## src/rtl/seven_seg_pkg.sv

```systemverilog
// seven_seg_pkg: shared constants and types for the seven-segment capture block.
//   SEG_0..SEG_F  : a..g segment patterns (bit6=a .. bit0=g, active-high)
//   GND_IDX0..3   : active-low one-hot ground codes for digits 0..3
//   state_t       : capture FSM states
//   gnd_decode()  : ground code -> {legal, idx[1:0]}
package seven_seg_pkg;

    localparam logic [6:0] SEG_0 = 7'b1111110;
    localparam logic [6:0] SEG_1 = 7'b0110000;
    localparam logic [6:0] SEG_2 = 7'b1101101;
    localparam logic [6:0] SEG_3 = 7'b1111001;
    localparam logic [6:0] SEG_4 = 7'b0110011;
    localparam logic [6:0] SEG_5 = 7'b1011011;
    localparam logic [6:0] SEG_6 = 7'b1011111;
    localparam logic [6:0] SEG_7 = 7'b1110000;
    localparam logic [6:0] SEG_8 = 7'b1111111;
    localparam logic [6:0] SEG_9 = 7'b1111011;
    localparam logic [6:0] SEG_A = 7'b1110111;
    localparam logic [6:0] SEG_B = 7'b0011111;
    localparam logic [6:0] SEG_C = 7'b1001110;
    localparam logic [6:0] SEG_D = 7'b0111101;
    localparam logic [6:0] SEG_E = 7'b1001111;
    localparam logic [6:0] SEG_F = 7'b1000111;

    localparam logic [3:0] GND_IDX0 = 4'b1110;
    localparam logic [3:0] GND_IDX1 = 4'b1101;
    localparam logic [3:0] GND_IDX2 = 4'b1011;
    localparam logic [3:0] GND_IDX3 = 4'b0111;

    typedef enum logic [1:0] {
        HUNT    = 2'd0,
        COLLECT = 2'd1,
        PUBLISH = 2'd2
    } state_t;

    // Returns {legal, idx}; idx is 0 when the code is not a legal ground.
    function automatic logic [2:0] gnd_decode(input logic [3:0] g);
        logic [2:0] r;
        case (g)
            GND_IDX0: r = 3'b100;
            GND_IDX1: r = 3'b101;
            GND_IDX2: r = 3'b110;
            GND_IDX3: r = 3'b111;
            default:  r = 3'b000;
        endcase
        return r;
    endfunction

endpackage

```

## src/rtl/seg7_decode.sv

```systemverilog
// seg7_decode: combinational segment pattern -> hex nibble.
//   pattern : a..g, bit6=a .. bit0=g, active-high
//   hit     : 1 when pattern is one of the sixteen hex glyphs
//   nibble  : decoded value (0 when hit=0)
module seg7_decode
    import seven_seg_pkg::*;
(
    input  logic [6:0] pattern,
    output logic       hit,
    output logic [3:0] nibble
);

    always_comb begin
        hit    = 1'b1;
        nibble = 4'h0;
        case (pattern)
            SEG_0: nibble = 4'h0;
            SEG_1: nibble = 4'h1;
            SEG_2: nibble = 4'h2;
            SEG_3: nibble = 4'h3;
            SEG_4: nibble = 4'h4;
            SEG_5: nibble = 4'h5;
            SEG_6: nibble = 4'h6;
            SEG_7: nibble = 4'h7;
            SEG_8: nibble = 4'h8;
            SEG_9: nibble = 4'h9;
            SEG_A: nibble = 4'hA;
            SEG_B: nibble = 4'hB;
            SEG_C: nibble = 4'hC;
            SEG_D: nibble = 4'hD;
            SEG_E: nibble = 4'hE;
            SEG_F: nibble = 4'hF;
            default: hit = 1'b0;
        endcase
    end

endmodule

```

## src/rtl/seven_seg_capture.sv

```systemverilog
// seven_seg_capture: monitors a 4-digit multiplexed seven-segment bus and
// reassembles the 16-bit value being displayed.
//   clk, rst    : clock, synchronous active-high reset
//   grounds_in  : active-low one-hot digit select
//   display_in  : segments a..g (bit6=a), active-high
//   data_out    : last published frame, digit0 in [15:12] .. digit3 in [3:0]
//   data_valid  : 1-cycle pulse when data_out updates
//   seg_err     : 1-cycle pulse, captured pattern is not a hex glyph
//   seq_err     : 1-cycle pulse, illegal ground code / out-of-order / missed digit
// Optional feature macro: CAPTURE_CONFIRM_EN -- publish a frame only when it
// matches the previous good frame (filters ghosting during value changes).
module seven_seg_capture
    import seven_seg_pkg::*;
#(
    parameter int SETTLE_CYC = 16,
    parameter int CNT_W      = 8
) (
    input  logic        clk,
    input  logic        rst,
    input  logic [3:0]  grounds_in,
    input  logic [6:0]  display_in,
    output logic [15:0] data_out,
    output logic        data_valid,
    output logic        seg_err,
    output logic        seq_err
);

    // Capture fires on the cycle the counter steps to SETTLE_CYC-1.
    localparam logic [CNT_W-1:0] CNT_CAP = CNT_W'(SETTLE_CYC - 2);
    localparam logic [CNT_W-1:0] CNT_MAX = CNT_W'(SETTLE_CYC - 1);

    logic [3:0]       gnd_r, gnd_p;
    logic [6:0]       disp_r, disp_p;
    logic [CNT_W-1:0] cnt;
    logic             done;      // current phase already captured
    state_t           state;
    logic [1:0]       exp_idx;
    logic [3:0][3:0]  slot;
    logic             bad;
`ifdef CAPTURE_CONFIRM_EN
    logic [15:0]      prev_frame;
    logic             prev_vld;
`endif

    logic       hit;
    logic [3:0] nib;

    seg7_decode u_dec (
        .pattern (disp_r),
        .hit     (hit),
        .nibble  (nib)
    );

    logic [2:0]  gdec;
    logic        g_ok;
    logic [1:0]  g_idx;
    logic        chg_g, chg_d, cap, seq_fault;
    logic [1:0]  exp_eff;
    logic [15:0] frame;
    logic [3:0]  cap_val;

    always_comb begin
        gdec     = gnd_decode(gnd_r);
        g_ok     = gdec[2];
        g_idx    = gdec[1:0];
        chg_g    = (gnd_r != gnd_p);
        chg_d    = (disp_r != disp_p);
        cap      = g_ok && !chg_g && !chg_d && !done && (cnt == CNT_CAP);
        cap_val  = hit ? nib : 4'h0;
        // PUBLISH already points at digit 0 for the next frame.
        exp_eff  = (state == PUBLISH) ? 2'd0 : exp_idx;
        // Illegal codes are faults in any state; ordering and missed digits
        // only matter once a frame is being collected.
        seq_fault = (chg_g && !g_ok) ||
                    ((state != HUNT) && chg_g && g_ok && (!done || g_idx != exp_eff));
        frame    = {slot[0], slot[1], slot[2], slot[3]};
    end

    always_ff @(posedge clk) begin
        if (rst) begin
            gnd_r      <= 4'hF;
            gnd_p      <= 4'hF;
            disp_r     <= '0;
            disp_p     <= '0;
            cnt        <= '0;
            done       <= 1'b0;
            state      <= HUNT;
            exp_idx    <= 2'd0;
            slot       <= '0;
            bad        <= 1'b0;
            data_out   <= '0;
            data_valid <= 1'b0;
            seg_err    <= 1'b0;
            seq_err    <= 1'b0;
`ifdef CAPTURE_CONFIRM_EN
            prev_frame <= '0;
            prev_vld   <= 1'b0;
`endif
        end else begin
            gnd_r  <= grounds_in;
            gnd_p  <= gnd_r;
            disp_r <= display_in;
            disp_p <= disp_r;

            if (chg_g || chg_d)    cnt <= '0;
            else if (cnt != CNT_MAX) cnt <= cnt + 1'b1;

            if (chg_g)    done <= 1'b0;
            else if (cap) done <= 1'b1;

            data_valid <= 1'b0;
            seg_err    <= 1'b0;
            seq_err    <= 1'b0;

            case (state)
                HUNT: begin
                    if (cap && g_idx == 2'd0) begin
                        slot[0] <= cap_val;
                        seg_err <= !hit;
                        bad     <= !hit;
                        exp_idx <= 2'd1;
                        state   <= COLLECT;
                    end
                end
                COLLECT: begin
                    if (cap) begin
                        slot[g_idx] <= cap_val;
                        seg_err     <= !hit;
                        if (!hit) bad <= 1'b1;
                        exp_idx     <= g_idx + 2'd1;
                        if (g_idx == 2'd3) state <= PUBLISH;
                    end
                end
                PUBLISH: begin
`ifdef CAPTURE_CONFIRM_EN
                    if (!bad) begin
                        if (prev_vld && prev_frame == frame) begin
                            data_out   <= frame;
                            data_valid <= 1'b1;
                        end
                        prev_frame <= frame;
                        prev_vld   <= 1'b1;
                    end
`else
                    if (!bad) begin
                        data_out   <= frame;
                        data_valid <= 1'b1;
                    end
`endif
                    bad     <= 1'b0;
                    exp_idx <= 2'd0;
                    state   <= COLLECT;
                end
                default: state <= HUNT;
            endcase

            // Sequence faults override whatever transition was chosen above.
            if (seq_fault) begin
                seq_err <= 1'b1;
                bad     <= 1'b0;
                state   <= HUNT;
            end
        end
    end

endmodule

```

## config.mk

```make
export PLATFORM = asap7
export DESIGN_NAME = seven_seg_capture
export DESIGN_NICKNAME = d
export VERILOG_FILES = /design/src/rtl/seven_seg_pkg.sv /design/src/rtl/seg7_decode.sv /design/src/rtl/seven_seg_capture.sv
export SDC_FILE = /design/constraint.sdc
export NUM_CORES = 1
export LEC_CHECK = 0
export ABC_AREA = 1
export BUFFER_PORTS_ARGS = -buffer_cell BUFx2_ASAP7_75t_R
export CAP_MARGIN = 20
export CORE_UTILIZATION = 40
export CORNER = BC
export CTS_BUF_LIST = BUFx4_ASAP7_75t_R BUFx8_ASAP7_75t_R
export DETAILED_ROUTE_END_ITERATION = 8
export GPL_TIMING_DRIVEN = 0
export PLACE_DENSITY = 0.64
export SYNTH_ARGS = -nofsm -noshare
export SYNTH_HDL_FRONTEND = slang
export SYNTH_SLANG_ARGS = --single-unit
```

## constraint.sdc

```tcl
# times in ps, capacitances in fF
create_clock -name clk -period 270 [get_ports clk]
set_input_delay 0 -clock clk [delete_from_list [all_inputs] [get_ports clk]]
set_output_delay 0 -clock clk [all_outputs]
set_load 1 [all_outputs]
```

==> results.py, run 1 <==
metrics = {
    "worst_hold_path": {
        "hp-start": "rst",
        "whs_path_depth": 5,
        "hp-class": "in2reg",
        "hold_path_end": "cnt[5]",
    },
    "detailed_routing": {
        "vias_per_cell": 5.66,
        "vias": 3382,
        "ant_nets": 0,
        "wl_um": 859,
        "firstDrtPassIters": 4,
        "wl_per_cell_um": 1.44,
        "drtIter0Drc": 47,
        "drc": 0,
    },
    "setup_path": {
        "ff2ff_path_depth": 10,
        "reg2reg_setup_slack_ps": 37,
        "crit_slowest_cell": "DFFHQNx1",
        "cp_num_cells": 10,
        "critPathCaptureType": "flip-flop",
        "crit_required_ps": 306,
        "path_delay_family": "simple AND/OR/NAND/NOR gates",
        "r2r-start": "gnd_r[0]",
        "cpPeakStageDelay_ps": 52,
        "critical_path_buf_inv_count": 1,
        "r2r_end": "frame[3]",
        "path_cells": "XNOR2x2 -> NAND2x1 -> NOR2x2 -> NAND3x2 -> NOR2x2 -> NAND2x2 -> NOR2x2 -> INVx4 -> NAND2x1 -> AOI21x1",
        "crit_type": "reg2reg",
        "path_max_fanout": 5,
        "cp-start-kind": "flip-flop",
        "critPathArrivalTime_ps": 269,
        "cp_common_cell": "NOR2x2",
    },
    "timing": {
        "max_freq_mhz": 4290,
        "rsz0062_at_grt": "false",
        "worstMarginPinSlew_ps": 50.0,
        "period_needed_ps": 233,
        "setup_viol": 0,
        "setup_slack_ps": 37.0,
        "timing.slew.headroom_pct": 84.4,
        "hold_viol": 0,
        "finClkSkew_ps": 3.15,
        "slew_viol_final": 0,
        "min_period_over_period_pct": 86.3,
        "setup_tns_ps": 0,
    },
    "placed_design": {
        "portBuffers": 30,
        "gp_congestion": 0.549,
        "place_ws_ps": 38.7,
        "dp_hpwl_um": 622,
    },
    "logic_synthesis": {
        "synth-xor-area-share_pct": 4.86,
        "syn-num-nets": 432,
        "synth_comb_area_leader": "simple AND/OR/NAND/NOR gates",
        "yosys_most_used_dff": "DFFHQNx1",
        "synth-compound-area-share_pct": 13.9,
        "ys_async_sr_fraction_pct": 0,
        "synth_cell_types": 36,
        "yosysTopAreaCell": "DFFHQNx1",
        "syn_area_um2": 54.0,
        "synth_fa_ha_area_share_pct": 0,
        "synth_area_leaders": "DFFHQNx1 38%, NAND2x1 13%, AOI21x1 5.2%",
        "syn_area_per_cell_um2": 0.129,
        "syn_inst": 419,
        "synth_sequential_area_ratio_pct": 38.3,
        "synth-simple-area-share_pct": 34.2,
        "ys_warn_count": 1,
        "yosys_register_bits": 71,
        "synth_top_area_share_pct": 38.3,
    },
    "status": {
        "status": "finished, final reports clean",
    },
    "floorplanning": {
        "die_h_um": 13.6,
        "die_w_um": 13.6,
        "rows": 42,
        "ioPinCount": 32,
        "initial_utilization_pct": 41.2,
        "die_area_um2": 185,
        "coreArea_um2": 131,
    },
    "finish": {
        "layout_commonest_cell": "BUFx2",
        "nFillCells": 689,
        "area_growth_pct": 18.1,
        "final_cell_mix": "87 x BUFx2, 81 x NAND2x1, 71 x DFFHQNx1",
        "antenna_cells": 0,
        "drive_gt1_share_pct": 38.2,
        "final_nets": 521,
    },
    "pwr": {
        "swShare_pct": 27.3,
        "switching_power_mw": 0.209,
        "ir_drop_mv": 3.16,
        "clock_power_share_pct": 35.5,
        "leakage_nw": 41.8,
        "combPwrFrac_pct": 11.5,
        "p_int_mw": 0.555,
        "seqPwrFrac_pct": 53.0,
        "pwr_density_cell_nw_per_um2": 12000,
    },
    "clock_tree": {
        "clk_pin_slew_worst_paths_ps": 18,
        "htree_levels": 3,
        "cts_tree": "built",
        "cts.sinks": 71,
        "cts-root-buf": "BUFx4",
        "cts_inserted_buffers": 9,
        "cts_buffer_depth": 2,
        "clk_latency_ps": 48,
        "cts_setup_buffers": 0,
        "cts_resized": 0,
    },
    "grt": {
        "grt_pass1_wl_mm": 1.46,
        "grt_max_degree": 14,
        "overflow": 0,
        "first_global_vias": 3338,
        "grtUsageTotal_pct": 6.23,
    },
    "flow_run": {
        "drv_cap": 0,
    },
}
-- per-stage QoR --
stage | power [mW] | hold WS (ps) | instances | util [%] | cell area (µm²)
after floorplan | 0.482 | 2.15 | 419 | - | 54.0
after global placement | 0.492 | 13.8 | 533 | 44.7 | 58.6
after detailed placement | 0.492 | 13.8 | 533 | 44.7 | 58.6
after CTS | 0.769 | 6.87 | 597 | 48.7 | 63.8
after global routing | 0.787 | 7.65 | 597 | 48.7 | 63.8
final | 0.764 | 9.76 | 597 | 48.7 | 63.8
-- layer usage --
metal,track usage (%),wire length (µm),up-vias
M7,0,0,-
M6,0,0,0
M5,2.19,20,0
M4,2.58,60,19
M3,12.2,407,104
M2,13.5,370,1777
M1,-,-,1482
-- tightest hold or removal path, stage by stage --
cell and delay (ps):
BUFx2 10, BUFx2 12, BUFx3 14, NOR2x1 18, AND3x1 15
-- registers in the layout, summed over array words and instances (netlist names), 2 cells and up --
signal and flops:
exp_idx 2, gnd_r 4, data_out 16, cnt 8, gnd_p 4, disp_r 7, disp_p 7, state 2
frame 16
-- cell type report --
type	instances	area, µm²	area share [%]
Clock inverter	6	0.539	0.846
Multi-Input combinational cell	266	28.6	44.8
Clock buffer	10	1.09	1.71
Tap cell	84	2.45	3.84
Buffer	17	1.74	2.72
Timing Repair Buffer	78	5.69	8.92
Inverter	65	2.99	4.69
Sequential cell	71	20.7	32.5
-- kinds of logic (layout without fill, tap and decap cells) --
kind of cell           after synthesis  after routing
AND/OR/NAND/NOR                    185            185
buffers and inverters               82            176
flip-flops                          71             71
AO/OA/AOI/OAI                       65             65
XOR/XNOR                            16             16
-- cell usage after synthesis (3+ instances only) --
| library cell | count |
|---|---|
| INVx4 | 3 |
| AO21x1 | 6 |
| OAI21x1 | 8 |
| AND2x2 | 23 |
| XNOR2x2 | 5 |
| OA21x2 | 4 |
| AOI21x1 | 24 |
| INVx1 | 61 |
| XNOR2x1 | 4 |
| BUFx3 | 3 |
| AND4x1 | 7 |
| NOR2x2 | 7 |
| NAND3x1 | 13 |
| NAND2x1 | 81 |
| DFFHQNx1 | 71 |
| OR2x4 | 3 |
| NOR2x1 | 28 |
| OA211x2 | 19 |
| BUFx2 | 9 |
| AND3x1 | 7 |
| BUFx6f | 3 |
| NOR3x1 | 3 |
| XOR2x2 | 7 |
| NAND2x2 | 4 |
| OR2x2 | 5 |
-- how the worst max path moves through the flow --
stage	start	to	slack, ps
floorplan	gnd_r[0]	frame[0]	53
global placement	gnd_r[0]	frame[0]	39
detailed placement	gnd_r[0]	frame[0]	39
CTS	gnd_r[0]	frame[3]	38
global route	gnd_r[0]	frame[2]	28
finish	gnd_r[0]	frame[3]	37
-- power by group through the flow --
stage          Combinational (mW)  Clock, mW  Sequential [mW]
2_1_floorplan              0.0632          0            0.419
3_3_place_gp               0.0723          0            0.419
3_5_place_dp               0.0728          0            0.419
4_1_cts                    0.0877      0.277            0.405
5_1_grt                    0.0916      0.291            0.404
6_report                   0.0878      0.271            0.404
-- timing repair --
action / in CTS / in global routing
hold endpoints to repair: 48 / 0
hold buffers: 48 / 0
setup endpoints to repair: 0 / 0
No activity file was read; power rests on OpenSTA's default activity.
==> inputs of run 2 (changes only) <==
--- a/config.mk
+++ b/config.mk
@@ -8,8 +8,7 @@
 export ABC_AREA = 1
 export BUFFER_PORTS_ARGS = -buffer_cell BUFx2_ASAP7_75t_R
-export CAP_MARGIN = 20
+export CAP_MARGIN = 15
 export CORE_UTILIZATION = 40
 export CORNER = BC
-export CTS_BUF_LIST = BUFx4_ASAP7_75t_R BUFx8_ASAP7_75t_R
 export DETAILED_ROUTE_END_ITERATION = 8
 export GPL_TIMING_DRIVEN = 0
==> constraint.sdc (replaced) <==
# times in ps, capacitances in fF
create_clock -name clk -period 270 [get_ports clk]
set_input_delay 27 -clock clk [delete_from_list [all_inputs] [get_ports clk]]
set_output_delay 27 -clock clk [all_outputs]
set_load 1 [all_outputs]
==> results.py, run 2 (synthesized netlist as in run 1, its figures left out) <==
metrics = {
    "timing": {
        "timing.slew.headroom_pct": 84.5,
        "setup_slack_ps": 37.4,
        "setup_viol": 0,
        "worstMarginPinSlew_ps": 49.7,
        "min_period_over_period_pct": 86.2,
        "slew_viol_final": 0,
        "setup_tns_ps": 0,
        "max_freq_mhz": 4300,
        "finClkSkew_ps": 3.12,
        "hold_viol": 0,
        "rsz0062_at_grt": "false",
        "period_needed_ps": 233,
    },
    "floorplanning": {
        "die_area_um2": 185,
        "coreArea_um2": 131,
        "ioPinCount": 32,
        "initial_utilization_pct": 41.2,
        "rows": 42,
        "die_h_um": 13.6,
        "die_w_um": 13.6,
    },
    "detailed_routing": {
        "ant_nets": 0,
        "dr_wl_m3_um": 378,
        "drc": 0,
        "vias": 3256,
        "wl_per_cell_um": 1.44,
        "firstDrtPassIters": 3,
        "vias_per_cell": 5.72,
        "m2_length_um": 363,
        "drtIter0Drc": 66,
        "wl_m4_um": 57,
        "wl_um": 821,
    },
    "setup_path": {
        "crit_required_ps": 306,
        "path_max_fanout": 5,
        "critPathArrivalTime_ps": 269,
        "cp_common_cell": "NOR2x2",
        "cpPeakStageDelay_ps": 52,
        "crit_type": "reg2reg",
        "critical_path_buf_inv_count": 1,
        "path_cells": "XNOR2x2 -> NAND2x1 -> NOR2x2 -> NAND3x2 -> NOR2x2 -> NAND2x2 -> NOR2x2 -> INVx4 -> NAND2x1 -> AOI21x1",
        "crit_slowest_cell": "DFFHQNx1",
        "cp-start-kind": "flip-flop",
        "critPathCaptureType": "flip-flop",
        "path_delay_family": "simple AND/OR/NAND/NOR gates",
    },
    "placed_design": {
        "gp_congestion": 0.549,
        "portBuffers": 30,
        "postPlaceCellArea_um2": 58.6,
        "dp_hpwl_um": 622,
        "place_ws_ps": 38.7,
    },
    "clock_tree": {
        "cts_tree": "built",
        "cts_setup_buffers": 0,
        "clk_latency_ps": 48,
        "htree_levels": 3,
        "cts-root-buf": "BUFx4",
        "cts_resized": 0,
        "clk_pin_slew_worst_paths_ps": 17,
        "cts_inserted_buffers": 9,
        "cts.sinks": 71,
        "cts_buffer_depth": 2,
        "ctsHoldBuffers": 18,
    },
    "pwr": {
        "ir_drop_mv": 3.31,
        "pwr_density_cell_nw_per_um2": 12500,
        "leakage_nw": 40.6,
    },
    "finish": {
        "drive_gt1_share_pct": 34.6,
        "final_util_pct": 47.2,
        "layout_commonest_cell": "NAND2x1",
        "final_nets": 493,
        "final_cell_mix": "81 x NAND2x1, 71 x DFFHQNx1, 61 x INVx1",
        "final_area_um2": 61.8,
        "antenna_cells": 0,
        "area_growth_pct": 14.5,
    },
    "grt": {
        "grt_max_degree": 14,
        "grt_pass1_wl_mm": 1.40,
        "overflow": 0,
        "grtUsageTotal_pct": 5.95,
        "first_global_vias": 3195,
    },
    "status": {
        "status": "finished, final reports clean",
    },
    "flow_run": {
        "drv_cap": 0,
    },
    "worst_hold_path": {
        "hp-class": "in2reg",
    },
}
[run 2: changes by cell type in the layout (fill, tap and decap cells not counted)]
cell    delta
BUFx12     +1
BUFx2     -28
BUFx4f     +1
BUFx8      -1
INVx2      -1
[run 2: per-layer routing]
layer	GRT usage (%)	share of wire, %
M3	11.2	46
M2	13.3	44
M6	0	0
M7	0	0
M4	2.51	6.9
M5	2.19	2.4
[run 2: stage by stage]
stage / total power, mW / hold WS (ps) / std cells
6_report: 0.770 / 4.20 / 569
5_1_grt: 0.794 / 0.843 / 569
4_1_cts: 0.776 / 0.279 / 567
3_5_place_dp: 0.492 / 40.8 / 533
3_3_place_gp: 0.492 / 40.8 / 533
2_1_floorplan: 0.482 / 29.2 / 419
[run 2: worst paths after layout]
path	startpoint	end	slack, ps	depth (start not counted)
worst min register to register	gnd_r[1]	gnd_p[1]	42	1
worst max register to register	gnd_r[0]	frame[3]	37	10
worst max-delay path	gnd_r[0]	frame[3]	37	10
worst min-delay path	grounds_in[1]	gnd_r[1]	4	3
[run 2: report_power, final]
part | leakage (nW) | total [mW] | internal [mW] | switching (mW)
clock | 1.38 | 0.287 | 0.127 | 0.160
combinational | 27.8 | 0.0788 | 0.0375 | 0.0412
sequential | 11.4 | 0.405 | 0.399 | 0.00503
[run 2: worst min-delay path, cell delays in order]
cell and delay, ps:
BUFx2 10, BUFx2 12, OR2x2 15
[run 2: area by class of cell]
type / count / area, µm²
buffer: 17 / 1.74
clock buffer: 11 / 1.27
clock inverter: 5 / 0.481
fill: 701 / 69.2
inverter: 65 / 2.99
multi-input combinational: 266 / 28.6
sequential: 71 / 20.7
tap: 84 / 2.45
timing repair buffer: 50 / 3.65
==> inputs of run 3 (changes only) <==
Settings changed: BUFFER_PORTS_ARGS -buffer_cell BUFx2_ASAP7_75t_R to unset, DONT_BUFFER_PORTS set to 1, PLACE_DENSITY 0.64 to 0.62.
==> results.py, run 3 (synthesized netlist as in run 1, its figures left out) <==
metrics = {
    "timing": {
        "rsz0062_at_grt": "false",
        "max_freq_mhz": 4330,
        "slew_viol_final": 0,
        "worstMarginPinSlew_ps": 48.5,
        "finClkSkew_ps": 2.61,
        "setup_tns_ps": 0,
        "timing.slew.headroom_pct": 84.9,
        "setup_viol": 0,
        "period_needed_ps": 231,
        "min_period_over_period_pct": 85.6,
        "hold_viol": 0,
    },
    "finish": {
        "area_growth_pct": 11.4,
        "nFillCells": 664,
        "layout_commonest_cell": "NAND2x1",
        "antenna_cells": 0,
        "drive_gt1_share_pct": 31.8,
        "seqCellArea_um2": 20.7,
        "final_util_pct": 45.9,
        "finalNonFillerCells": 549,
        "multi_input_area_um2": 28.6,
        "final_nets": 473,
        "final_cell_mix": "81 x NAND2x1, 71 x DFFHQNx1, 61 x INVx1",
    },
    "setup_path": {
        "crit_type": "reg2reg",
        "crit_required_ps": 306,
        "ff2ff_path_depth": 10,
        "path_max_fanout": 5,
        "critPathArrivalTime_ps": 267,
        "cp-start-kind": "flip-flop",
        "critPathCaptureType": "flip-flop",
    },
    "clock_tree": {
        "cts_inserted_buffers": 9,
        "cts-root-buf": "BUFx4",
        "cts_tree": "built",
        "ctsHoldBuffers": 30,
        "cts.sinks": 71,
        "cts_buffer_depth": 2,
        "cts_setup_buffers": 0,
        "clk_pin_slew_worst_paths_ps": 16,
        "clk_latency_ps": 47,
        "cts_resized": 0,
        "htree_levels": 3,
    },
    "detailed_routing": {
        "firstDrtPassIters": 3,
        "drtIter0Drc": 27,
        "m2_length_um": 347,
        "wl_per_cell_um": 1.44,
        "dr_wl_m3_um": 368,
        "wl_um": 792,
        "drc": 0,
        "ant_nets": 0,
        "wl_m4_um": 56,
        "vias_per_cell": 5.82,
        "vias": 3197,
    },
    "floorplanning": {
        "initial_utilization_pct": 41.2,
        "coreArea_um2": 131,
        "die_w_um": 13.6,
        "rows": 42,
        "die_h_um": 13.6,
        "ioPinCount": 32,
        "die_area_um2": 185,
    },
    "status": {
        "status": "finished, final reports clean",
    },
    "placed_design": {
        "portBuffers": 0,
        "gp_congestion": 0.556,
        "dp.cells": 503,
        "dp_hpwl_um": 605,
    },
    "grt": {
        "grt_use_m4_pct": 2.97,
        "first_global_vias": 3082,
        "grt_pass1_wl_mm": 1.34,
        "top_usage_layer": "M2",
        "use_m2_pct": 12.2,
        "grtUsageTotal_pct": 5.82,
        "grt_util_m3_pct": 11.2,
        "grt_max_degree": 13,
        "overflow": 0,
    },
    "pwr": {
        "leakage_nw": 39.1,
        "design_power_total_mw": 0.732,
        "pwr_density_cell_nw_per_um2": 12200,
        "ir_drop_mv": 3.09,
    },
    "flow_run": {
        "drv_cap": 0,
    },
    "worst_hold_path": {
        "hp-class": "in2reg",
        "whs_path_depth": 3,
    },
}
-- run 3: changes by cell type in the layout (fill, tap and decap cells not counted), sizes merged --
cell / before / now
BUF: 78 / 58
-- run 3: through the flow --
step | cell area [µm²] | worst slack (ps) | hold slack (ps)
after floorplan | 54.0 | 52.8 | 29.2
after CTS | 60.1 | 36.7 | 0.359
after global routing | 60.1 | 27.1 | 0.268
after detailed placement | 56.5 | 38.4 | 29.3
final | 60.1 | 38.8 | 4.59
after global placement | 56.5 | 38.9 | 29.3
-- run 3: metal layers --
metal | share of wire (%) | vias up
M1 | - | 1386
M2 | 44 | 1711
M3 | 46 | 84
M4 | 7.1 | 16
M5 | 2.5 | 0
M6 | 0 | 0
M7 | 0 | -
-- run 3: worst max-delay path, stage by stage (launching register included) --
cell and delay, ps:
DFFHQNx1 52, XNOR2x2 29, NAND2x1 13, NOR2x2 15, NAND3x2 18, NOR2x2 17
NAND2x2 21, NOR2x2 22, INVx4 12, NAND2x1 8, AOI21x1 9
-- run 3: report_power, final --
group	switching (mW)	internal [mW]	total, mW
logic	0.0407	0.0368	0.0775
clock network	0.146	0.104	0.249
registers	0.00506	0.400	0.405
total	0.191	0.540	0.732
-- run 3: final cells by class --
type / count / area share (%)
Multi-Input combinational cell: 266 / 47.5
Sequential cell: 71 / 34.4
Inverter: 65 / 4.97
Tap cell: 84 / 4.07
Timing Repair Buffer: 30 / 3.64
Buffer: 17 / 2.88
Clock buffer: 11 / 1.84
Clock inverter: 5 / 0.655
-- run 3: final timing paths --
check / startpoint / end / slack, ps
setup / recovery: gnd_r[0] / frame[7] / 39
hold / removal: grounds_in[0] / gnd_r[0] / 5
setup reg to reg: gnd_r[0] / frame[7] / 39
hold reg to reg: gnd_r[1] / gnd_p[1] / 42
